**src/rtl/shift_exec_stage.sv**
```systemverilog
// Two-stage pipelined shift/rotate execution unit built around a 16-bit
// rotate-right barrel core, with valid/ready handshakes on issue and writeback.

module shift_exec_rotr #(
    parameter int WIDTH = 16,
    parameter int SHW   = 4
) (
    input  logic [WIDTH-1:0] a,
    input  logic [SHW-1:0]   b,
    output logic [WIDTH-1:0] o
);
    // Logarithmic barrel: stage k rotates right by 2**k when b[k] is set.
    always_comb begin
        o = a;
        for (int k = 0; k < SHW; k++) begin
            if (b[k]) begin
                o = (o >> (1 << k)) | (o << (WIDTH - (1 << k)));
            end
        end
    end
endmodule

module shift_exec_stage #(
    parameter int WIDTH = 16,
    parameter int SHW   = 4,
    parameter int TAGW  = 4
) (
    input  logic             clk,
    input  logic             rst_n,
    input  logic             in_valid,
    output logic             in_ready,
    input  logic [WIDTH-1:0] in_data,
    input  logic [SHW-1:0]   in_shamt,
    input  logic [2:0]       in_op,
    input  logic [TAGW-1:0]  in_tag,
    output logic             out_valid,
    input  logic             out_ready,
    output logic [WIDTH-1:0] out_data,
    output logic             out_carry,
    output logic             out_zero,
    output logic             out_err,
    output logic [TAGW-1:0]  out_tag
);
    typedef enum logic [2:0] {
        OP_ROR = 3'b000,
        OP_ROL = 3'b001,
        OP_SRL = 3'b010,
        OP_SLL = 3'b011,
        OP_SRA = 3'b100
    } op_e;

    logic             s1_valid;
    logic [WIDTH-1:0] s1_data;
    logic [SHW-1:0]   s1_shamt;
    logic [2:0]       s1_op;
    logic [TAGW-1:0]  s1_tag;

    logic             adv;
    logic             accept;
    op_e              s1_op_e;
    logic             left_op;
    logic [SHW-1:0]   rot_amt;
    logic [SHW-1:0]   shamt_m1;
    logic             shamt_nz;
    logic [WIDTH-1:0] rot_out;
    logic [WIDTH-1:0] mask_r;
    logic [WIDTH-1:0] mask_l;
    logic [WIDTH-1:0] res;
    logic             res_carry;
    logic             res_err;

    assign adv      = !out_valid || out_ready;
    assign in_ready = !s1_valid || adv;
    assign accept   = in_valid && in_ready;

    always_ff @(posedge clk or negedge rst_n) begin
        if (!rst_n) begin
            s1_valid <= 1'b0;
            s1_data  <= '0;
            s1_shamt <= '0;
            s1_op    <= '0;
            s1_tag   <= '0;
        end else begin
            s1_valid <= accept || (s1_valid && !adv);
            if (accept) begin
                s1_data  <= in_data;
                s1_shamt <= in_shamt;
                s1_op    <= in_op;
                s1_tag   <= in_tag;
            end
        end
    end

    // Left shifts/rotates reuse the right-rotate core with amount (16 - n) mod 16.
    assign s1_op_e  = op_e'(s1_op);
    assign left_op  = (s1_op_e == OP_ROL) || (s1_op_e == OP_SLL);
    assign rot_amt  = left_op ? (SHW'(0) - s1_shamt) : s1_shamt;
    assign shamt_m1 = s1_shamt - SHW'(1);
    assign shamt_nz = |s1_shamt;
    assign mask_r   = {WIDTH{1'b1}} >> s1_shamt;
    assign mask_l   = {WIDTH{1'b1}} << s1_shamt;

    shift_exec_rotr #(
        .WIDTH(WIDTH),
        .SHW  (SHW)
    ) u_rotr (
        .a(s1_data),
        .b(rot_amt),
        .o(rot_out)
    );

    always_comb begin
        res       = s1_data;
        res_carry = 1'b0;
        res_err   = 1'b0;
        case (s1_op_e)
            OP_ROR: begin
                res       = rot_out;
                res_carry = shamt_nz & rot_out[WIDTH-1];
            end
            OP_ROL: begin
                res       = rot_out;
                res_carry = shamt_nz & rot_out[0];
            end
            OP_SRL: begin
                res       = rot_out & mask_r;
                res_carry = shamt_nz & s1_data[shamt_m1];
            end
            OP_SLL: begin
                res       = rot_out & mask_l;
                res_carry = shamt_nz & s1_data[rot_amt];
            end
            OP_SRA: begin
                res       = (rot_out & mask_r) | ({WIDTH{s1_data[WIDTH-1]}} & ~mask_r);
                res_carry = shamt_nz & s1_data[shamt_m1];
            end
            default: begin
                res_err = 1'b1;
            end
        endcase
    end

    // Output registers hold while the consumer stalls; drain clears valid only.
    always_ff @(posedge clk or negedge rst_n) begin
        if (!rst_n) begin
            out_valid <= 1'b0;
            out_data  <= '0;
            out_carry <= 1'b0;
            out_zero  <= 1'b0;
            out_err   <= 1'b0;
            out_tag   <= '0;
        end else if (s1_valid && adv) begin
            out_valid <= 1'b1;
            out_data  <= res;
            out_carry <= res_carry;
            out_zero  <= (res == '0);
            out_err   <= res_err;
            out_tag   <= s1_tag;
        end else if (out_ready) begin
            out_valid <= 1'b0;
        end
    end
endmodule

```
**config.mk**
```make
export PLATFORM = asap7
export DESIGN_NAME = shift_exec_stage
export DESIGN_NICKNAME = d
export VERILOG_FILES = /design/src/rtl/shift_exec_stage.sv
export SDC_FILE = /design/constraint.sdc
export NUM_CORES = 1
export LEC_CHECK = 0
export ABC_AREA = 0
export BUFFER_PORTS_ARGS = -buffer_cell BUFx2_ASAP7_75t_R
export CORE_MARGIN = 2
export CORE_UTILIZATION = 40
export CORNER = TC
export CTS_BUF_LIST = BUFx4_ASAP7_75t_R
export DETAILED_ROUTE_END_ITERATION = 12
export PLACE_DENSITY = 0.69
export SYNTH_ARGS = -nofsm -noshare
export SYNTH_HDL_FRONTEND = slang
export SYNTH_SLANG_ARGS = --single-unit
export TNS_END_PERCENT = 100
```
**constraint.sdc**
```tcl
# times in ps, capacitances in fF
create_clock -name clk -period 490 [get_ports clk]
set_input_delay 73.5 -clock clk [delete_from_list [all_inputs] [get_ports clk]]
set_output_delay 73.5 -clock clk [all_outputs]
set_load 2 [all_outputs]
```
==> flow_metrics.env, run 1 <==
export IMPL_outcome="complete, no violations"
export IMPL_vias_per_cell=7.78
export IMPL_num_rows=46
export IMPL_coreArea_um2=158
export IMPL_skew_ps=4.62
export IMPL_endpoint_kind="flip-flop"
export IMPL_grt_max_degree=37
export IMPL_wl_m4_um=220
export IMPL_worst_pin_slew_ps=169
export IMPL_io_pins=56
export IMPL_period_share_pct=95.0
export IMPL_hold_class="in2reg"
export IMPL_ir_worst_vdd_mv=1.78
export IMPL_path_common_cell="OA211x2"
export IMPL_grt_pass1_vias=4812
export IMPL_async_reset_ff_share_pct=100
export IMPL_postCtsSetupRepairBufs=0
export IMPL_final_antenna_net_count=0
export IMPL_final_max_slew_viol_count=0
export IMPL_leakagePower_nw=47.3
export IMPL_synth_most_common_cell="AO21x1"
export IMPL_synth_area_leaders="DFFASRHQNx1 30%, AO21x1 11%, OA21x2 5.8%, AND2x2 4.8%, NAND2x1 4.7%"
export IMPL_ys_seq_area_share_pct=30.3
export IMPL_drtIter0Drc=329
export IMPL_syn_inst=529
export IMPL_fin_crit_ps=465
export IMPL_grt_pass1_wl_mm=2.54
export IMPL_cts_tree="built"
export IMPL_first_pass_iters=4
export IMPL_synth_top_area_share_pct=30.3
export IMPL_start_kind="flip-flop"
export IMPL_p_per_area_nw_per_um2=8290
export IMPL_io_buffers=55
export IMPL_crit_chain="AND3x2, OR4x1, OA211x2, AO33x2, AO221x1, OA222x2, OA211x2, AND5x1, AO32x1"
export IMPL_area_growth_pct=12.4
export IMPL_die_y_um=16.7
export IMPL_wl_per_cell_um=2.30
export IMPL_num_vias=5542
export IMPL_clk_latency_ps=62
export IMPL_setup_tns_ps=0
export IMPL_dpl_hpwl_mm=1.31
export IMPL_netlist_top_cells_count="82 x AO21x1, 52 x DFFASRHQNx1, 42 x INVx1, 37 x OA21x2, 36 x AND2x2"
export IMPL_cp_max_fo=9
export IMPL_initial_core_util_pct=41.2
export IMPL_slowest_stage="DFFASRHQNx1"
export IMPL_setup_viol=0
export IMPL_ys_ff_latch=52
export IMPL_clockRootBuffer="BUFx4"
export IMPL_grtUsageTotal_pct=6.83
export IMPL_worst_path_largest_cell_delay_ps=88
export IMPL_cap_violations=0
export IMPL_ys_types=37
export IMPL_ctsResizeCount=0
export IMPL_route_detailed_drc=0
export IMPL_crit_arrival_ps=522
export IMPL_fmax_mhz=2150
export IMPL_yosysWarnings=1
export IMPL_gr_total_overflow=0
export IMPL_gp_congestion=0.684
export IMPL_nets=650
export IMPL_totalWireLength_mm=1.64
export IMPL_wl_m2_um=603
export IMPL_clockBufferDepth=2
export IMPL_cts_buffers=5
export IMPL_required_ps=547
export IMPL_clock_sinks=52
export IMPL_path_buf_inv=0
export IMPL_htree_levels=2
export IMPL_post_route_util_pct=46.4
export IMPL_clkTransAtPathRegs_ps=28
export IMPL_synth_flop_cell="DFFASRHQNx1"
export IMPL_holdBufCountCts=0
export IMPL_diodes=0
export IMPL_drive_gt1_share_pct=33.4
export IMPL_crit_family="compound AO/OA/AOI/OAI gates"
export IMPL_hold_violations=0
export IMPL_synth_area_leader_cell="DFFASRHQNx1"
export IMPL_criticalPathCategory="reg2reg"
export IMPL_synth_area_um2=65.0
export IMPL_fp_dieW_um=16.7
export IMPL_syn_area_per_cell_um2=0.123
export IMPL_relSlewSlack_pct=47.1
export IMPL_grt_setup_unrepaired="false"
export IMPL_wl_m3_um=769
export IMPL_die_area_um2=280
export IMPL_num_fill_cells=849
## power by group
part / leakage, nW / internal [mW] / switching [mW]
sequential: 9.14 / 0.146 / 0.0239
combinational: 37.3 / 0.181 / 0.193
clock: 0.827 / 0.0210 / 0.0412
total: 47.3 / 0.348 / 0.258
## worst register-to-register path, stage by stage (launching register included)
cell and delay, ps:
DFFASRHQNx1 88, AND3x2 34, OR4x1 66, OA211x2 69, AO33x2 46, AO221x1 31
OA222x2 35, OA211x2 36, AND5x1 25, AO32x1 30
## flip-flops by register name, summed over array words and instances (netlist names)
| signal | count |
|---|---|
| out_carry | 1 |
| out_data | 16 |
| out_err | 1 |
| out_tag | 4 |
| out_valid | 1 |
| out_zero | 1 |
| s1_data | 16 |
| s1_op | 3 |
| s1_shamt | 4 |
| s1_tag | 4 |
| s1_valid | 1 |
## path summary, 6_finish.rpt
kind | startpoint | endpoint | slack, ps | depth (start not counted)
max | s1_shamt[1] | out_zero | 25 | 9
min | out_ready | out_valid | 21 | 2
max reg2reg | s1_shamt[1] | out_zero | 25 | 9
min reg2reg | out_data[15] | out_data[15] | 58 | 1
max in group asynchronous | rst_n | out_carry | 363 | 2
min in group asynchronous | rst_n | out_data[14] | 34 | 1
## logic make-up after synthesis
family,synth area share (%)
compound gates,36.5
simple gates,25.4
buf+inv,7.72
flops,30.3
other cells,0.0673
## metrics by stage
step	hold slack, ps	worst slack, ps	total power [mW]	cells	area, um^2
after global routing	18.7	14.0	0.627	712	73.1
after CTS	20.1	27.8	0.604	712	73.1
after detailed placement	59.5	33.7	0.543	704	72.3
final	21.4	24.7	0.605	712	73.1
after global placement	56.8	38.7	0.540	704	72.3
after floorplan	52.3	72.9	0.477	580	67.2
## final cells by class
class                           count  area, um^2  share of cell area (%)
Sequential cell                    52        19.7                    27.0
Clock inverter                      3       0.219                   0.299
Clock buffer                        5       0.510                   0.698
Multi-Input combinational cell    393        40.2                    55.0
Tap cell                           92        2.68                    3.67
Inverter                           43        1.90                    2.59
Timing Repair Buffer               72        5.55                    7.60
Tie cell                           52        2.27                    3.11
## metal layers
metal	global-route usage [%]	part of all wire, %	vias to the layer above
M6	0	0.061	0
M4	2.95	13	54
M1	-	-	2048
M5	1.53	2.8	2
M2	15.6	37	2974
M3	13.1	47	464
M7	0	0	-
## cells in the final DEF (no fill, tap or decap), types with 13 or more instances in the layout
cell         netlist  layout
AO21x1            82      82
BUFx2             34      55
DFFASRHQNx1       52      52
TIEHIx1            1      52
INVx1             42      42
OA21x2            37      37
AND2x2            36      36
OR3x1             35      35
NAND2x1           35      35
NOR2x1            31      31
OA211x2           19      19
AND3x1            17      17
BUFx3              4      16
OR2x2             13      13
AO221x1           13      13
Power figures use the tool's default switching activity.
==> inputs of run 2 (changes only) <==
--- a/config.mk
+++ b/config.mk
@@ -13,6 +13,7 @@
 export CTS_BUF_LIST = BUFx4_ASAP7_75t_R
 export DETAILED_ROUTE_END_ITERATION = 12
 export PLACE_DENSITY = 0.69
+export SETUP_SLACK_MARGIN = 40.0
 export SYNTH_ARGS = -nofsm -noshare
 export SYNTH_HDL_FRONTEND = slang
 export SYNTH_SLANG_ARGS = --single-unit
==> flow_metrics.env, run 2 (synthesis gave the netlist of run 1 again) <==
export IMPL_outcome="complete, no violations"
export IMPL_fp_dieW_um=16.7
export IMPL_period_share_pct=89.9
export IMPL_worst_pin_slew_ps=174
export IMPL_gp_congestion=0.684
export IMPL_skew_ps=4.56
export IMPL_dpl_cell_area_um2=72.3
export IMPL_htree_levels=2
export IMPL_worst_path_largest_cell_delay_ps=79
export IMPL_drive_gt1_share_pct=35.2
export IMPL_clk_latency_ps=62
export IMPL_cap_violations=0
export IMPL_leakagePower_nw=49.0
export IMPL_wl_per_cell_um=2.32
export IMPL_initial_core_util_pct=41.2
export IMPL_die_area_um2=280
export IMPL_stdcell_count=722
export IMPL_crit_arrival_ps=498
export IMPL_num_rows=46
export IMPL_nets=660
export IMPL_crit_chain="AND3x2, OR4x2, OA211x2, AO33x2, AO221x1, OA222x2, OA211x2, AND5x1, AO32x1"
export IMPL_die_y_um=16.7
export IMPL_io_pins=56
export IMPL_hold_violations=0
export IMPL_grt_pass1_wl_mm=2.54
export IMPL_clkTransAtPathRegs_ps=29
export IMPL_path_buf_inv=0
export IMPL_drtIter0Drc=296
export IMPL_seqPwrFrac_pct=27.5
export IMPL_grt_pass1_vias=4829
export IMPL_holdBufCountCts=0
export IMPL_final_max_slew_viol_count=0
export IMPL_dpl_hpwl_mm=1.31
export IMPL_area_growth_pct=14.3
export IMPL_coreArea_um2=158
export IMPL_vias_per_cell=7.75
export IMPL_hold_class="in2reg"
export IMPL_power_mw=0.615
export IMPL_criticalPathCategory="reg2reg"
export IMPL_gr_total_overflow=0
export IMPL_fmax_mhz=2270
export IMPL_final_area_um2=74.3
export IMPL_totalWireLength_mm=1.68
export IMPL_final_common_cell="AO21x1"
export IMPL_relSlewSlack_pct=45.7
export IMPL_swShare_pct=42.5
export IMPL_io_buffers=55
export IMPL_final_antenna_net_count=0
export IMPL_path_common_cell="OA211x2"
export IMPL_fin_crit_ps=441
export IMPL_num_vias=5599
export IMPL_clock_sinks=52
export IMPL_p_switching_mw=0.261
export IMPL_clockBufferDepth=2
export IMPL_setup_tns_ps=0
export IMPL_first_pass_iters=4
export IMPL_diodes=0
export IMPL_grtUsageTotal_pct=6.84
export IMPL_setup_viol=0
export IMPL_grt_max_degree=37
export IMPL_cts_buffers=5
export IMPL_clockRootBuffer="BUFx4"
export IMPL_endpoint_kind="flip-flop"
export IMPL_layout_common_cells="82 x AO21x1, 55 x BUFx2, 52 x DFFASRHQNx1, 52 x TIEHIx1, 42 x INVx1"
export IMPL_num_fill_cells=846
export IMPL_start_kind="flip-flop"
export IMPL_ir_worst_vdd_mv=1.78
export IMPL_p_clk_share_pct=10.2
export IMPL_p_comb_share_pct=62.3
export IMPL_crit_family="compound AO/OA/AOI/OAI gates"
export IMPL_p_per_area_nw_per_um2=8280
export IMPL_slowest_stage="DFFASRHQNx1"
export IMPL_p_int_mw=0.354
export IMPL_cp_max_fo=9
export IMPL_dp_cells=704
export IMPL_required_ps=547
export IMPL_grt_setup_unrepaired="false"
export IMPL_cts_tree="built"
export IMPL_route_detailed_drc=0
export IMPL_reg_largest_list="out_data: 16 flops, s1_data: 16 flops"
run 2: final timing paths:
| kind | cells after the start | end | slack, ps | start |
|---|---|---|---|---|
| setup / recovery | 9 | out_zero | 49 | s1_shamt[1] |
| hold / removal | 2 | out_valid | 21 | out_ready |
| setup reg to reg | 9 | out_zero | 49 | s1_shamt[1] |
| hold reg to reg | 1 | out_data[15] | 58 | out_data[15] |
| max in group asynchronous | 2 | out_carry | 363 | rst_n |
| min in group asynchronous | 1 | out_data[14] | 33 | rst_n |
run 2: stage by stage:
step           hold WS (ps)  setup WS, ps  utilization (%)
2_1_floorplan          52.3          72.9                -
3_3_place_gp           56.8          38.7             45.9
3_5_place_dp           59.5          33.7             45.9
4_1_cts                20.1          42.3             46.4
5_1_grt                18.7          39.7             47.1
6_report               21.3          49.3             47.1
run 2: power groups by stage:
stage	sequential (mW)	clock, mW	combinational, mW
floorplan	0.167	0	0.310
global placement	0.173	0	0.367
detailed placement	0.173	0	0.370
CTS	0.170	0.0637	0.371
global route	0.171	0.0672	0.397
finish	0.169	0.0624	0.383
run 2: what timing repair did:
action,CTS,global route
gates resized for setup,3,8
setup buffers,1,8
pin swaps,1,5
setup endpoints to repair,1,1
endpoints found under the hold margin,0,0
cloned,0,1
run 2: area by class of cell:
type / instances / area [um^2] / share of cell area [%]
multi-input combinational: 394 / 40.5 / 54.5
sequential: 52 / 19.7 / 26.5
timing repair buffer: 81 / 6.55 / 8.81
tap: 92 / 2.68 / 3.61
tie: 52 / 2.27 / 3.06
inverter: 43 / 1.90 / 2.55
clock buffer: 5 / 0.510 / 0.687
clock inverter: 3 / 0.219 / 0.294
run 2: per-layer routing:
metal  vias to the layer above  wire (um)  track usage [%]
M7                           -          0                0
M6                           0          0                0
M5                           0         49             1.54
M4                          60        219             2.95
M3                         470        795             13.2
M2                        2998        612             15.6
M1                        2071          -                -
==> inputs of run 3 (changes only) <==
--- a/config.mk
+++ b/config.mk
@@ -10,8 +10,8 @@
 export CORE_MARGIN = 2
 export CORE_UTILIZATION = 40
 export CORNER = TC
-export CTS_BUF_LIST = BUFx4_ASAP7_75t_R
 export DETAILED_ROUTE_END_ITERATION = 12
+export MAX_ROUTING_LAYER = M5
 export PLACE_DENSITY = 0.69
 export SETUP_SLACK_MARGIN = 40.0
 export SYNTH_ARGS = -nofsm -noshare
==> flow_metrics.env, run 3 (synthesis gave the netlist of run 1 again) <==
export IMPL_io_pins=56
export IMPL_final_common_cell="AO21x1"
export IMPL_required_ps=546
export IMPL_hold_violations=0
export IMPL_grt_pass1_vias=4887
export IMPL_hold_class="in2reg"
export IMPL_crit_family="compound AO/OA/AOI/OAI gates"
export IMPL_cap_violations=0
export IMPL_cts_buffers=5
export IMPL_htree_levels=2
export IMPL_endpoint_kind="flip-flop"
export IMPL_clkTransAtPathRegs_ps=30
export IMPL_gr_total_overflow=0
export IMPL_hold_path_startpoint="out_ready"
export IMPL_p_per_area_nw_per_um2=8360
export IMPL_crit_arrival_ps=508
export IMPL_route_detailed_drc=0
export IMPL_grtUsageTotal_pct=8.90
export IMPL_final_antenna_net_count=0
export IMPL_skew_ps=5.01
export IMPL_gp_congestion=0.777
export IMPL_setup_viol=0
export IMPL_hold_end="out_valid"
export IMPL_whs_ps=21.7
export IMPL_outcome="complete, no violations"
export IMPL_cts_tree="built"
export IMPL_finalWorstSetupSlack_ps=38.2
export IMPL_initial_core_util_pct=41.2
export IMPL_setup_tns_ps=0
export IMPL_period_share_pct=92.2
export IMPL_path_buf_inv=1
export IMPL_die_area_um2=280
export IMPL_grt_pass1_wl_mm=2.54
export IMPL_reg2reg_depth=10
export IMPL_grt_setup_unrepaired="true"
export IMPL_diodes=0
export IMPL_wl_per_cell_um=2.30
export IMPL_grt_max_degree=37
export IMPL_relSlewSlack_pct=43.6
export IMPL_first_pass_iters=4
export IMPL_ir_worst_vdd_mv=2.00
export IMPL_fp_dieW_um=16.7
export IMPL_clockRootBuffer="BUFx4"
export IMPL_criticalPathCategory="reg2reg"
export IMPL_clock_sinks=52
export IMPL_dpl_hpwl_mm=1.31
export IMPL_pre_cts_ws_ps=31.6
export IMPL_crit_chain="BUFx3, AND2x4, OR4x2, AND4x2, AO33x2, AO221x1, OA222x2, OA211x2, AND5x1, AO32x1"
export IMPL_drive_gt1_share_pct=34.5
export IMPL_die_y_um=16.7
export IMPL_slowest_stage="DFFASRHQNx1"
export IMPL_rrSetupSlack_ps=38
export IMPL_fmax_mhz=2210
export IMPL_worst_pin_slew_ps=181
export IMPL_rr_endpoint="out_zero"
export IMPL_rr_startpoint="s1_shamt[0]"
export IMPL_holdPathStages=2
export IMPL_worst_path_largest_cell_delay_ps=71
export IMPL_layout_common_cells="82 x AO21x1, 55 x BUFx2, 52 x DFFASRHQNx1, 52 x TIEHIx1, 42 x INVx1"
export IMPL_final_max_slew_viol_count=0
export IMPL_leakagePower_nw=48.1
export IMPL_nets=653
export IMPL_num_vias=5534
export IMPL_clk_latency_ps=62
export IMPL_clockBufferDepth=2
export IMPL_totalWireLength_mm=1.65
export IMPL_reg_largest_list="out_data: 16 flops, s1_data: 16 flops"
export IMPL_area_growth_pct=13.2
export IMPL_drtIter0Drc=286
export IMPL_cp_max_fo=11
export IMPL_fin_crit_ps=452
export IMPL_power_mw=0.615
export IMPL_vias_per_cell=7.74
export IMPL_cp_startpoint="s1_shamt[0]"
export IMPL_coreArea_um2=158
export IMPL_io_buffers=55
export IMPL_holdBufCountCts=0
export IMPL_start_kind="flip-flop"
export IMPL_num_rows=46
[run 3: per-stage QoR]
step	util, %	instance area, um^2	std cells
5_1_grt	46.7	73.6	715
2_1_floorplan	-	67.2	580
6_report	46.7	73.6	715
4_1_cts	46.6	73.4	714
3_3_place_gp	45.9	72.3	704
3_5_place_dp	45.9	72.3	704
[run 3: worst max-delay path by stage]
stage | cells after the start | slack, ps | end
after floorplan | 11 | 73 | out_zero
after global placement | 9 | 38 | out_zero
after detailed placement | 10 | 32 | out_zero
after CTS | 10 | 42 | out_zero
after global routing | 10 | 33 | out_zero
final | 10 | 38 | out_zero
[run 3: power breakdown]
group	total, mW	switching, mW	internal [mW]
Combinational	0.376	0.193	0.183
Clock	0.0704	0.0414	0.0290
Sequential	0.169	0.0232	0.146
Total	0.615	0.258	0.357
[run 3: area by class of cell]
type	count	area, um^2
clock buffers	6	0.714
clock inverters	2	0.160
fillers	841	84.0
inverters	43	1.90
multi-input cells	393	40.3
flip-flops and latches	52	19.7
well taps	92	2.68
tie cells	52	2.27
repair buffers	75	5.82
[run 3: repair_timing]
item	4_1_cts	5_1_grt
setup endpoints to repair	1	2
setup buffers	2	1
pin swaps	0	2
gates resized for setup	3	2
cloned	0	0
[run 3: per-layer routing]
metal  routed length (um)  track usage, %  part of all wire (%)
M7                      0               -                     0
M6                      0               -                     0
M5                     43            1.46                   2.6
M4                    223            2.91                    14
M3                    783            13.2                    48
M2                    597            15.7                    36
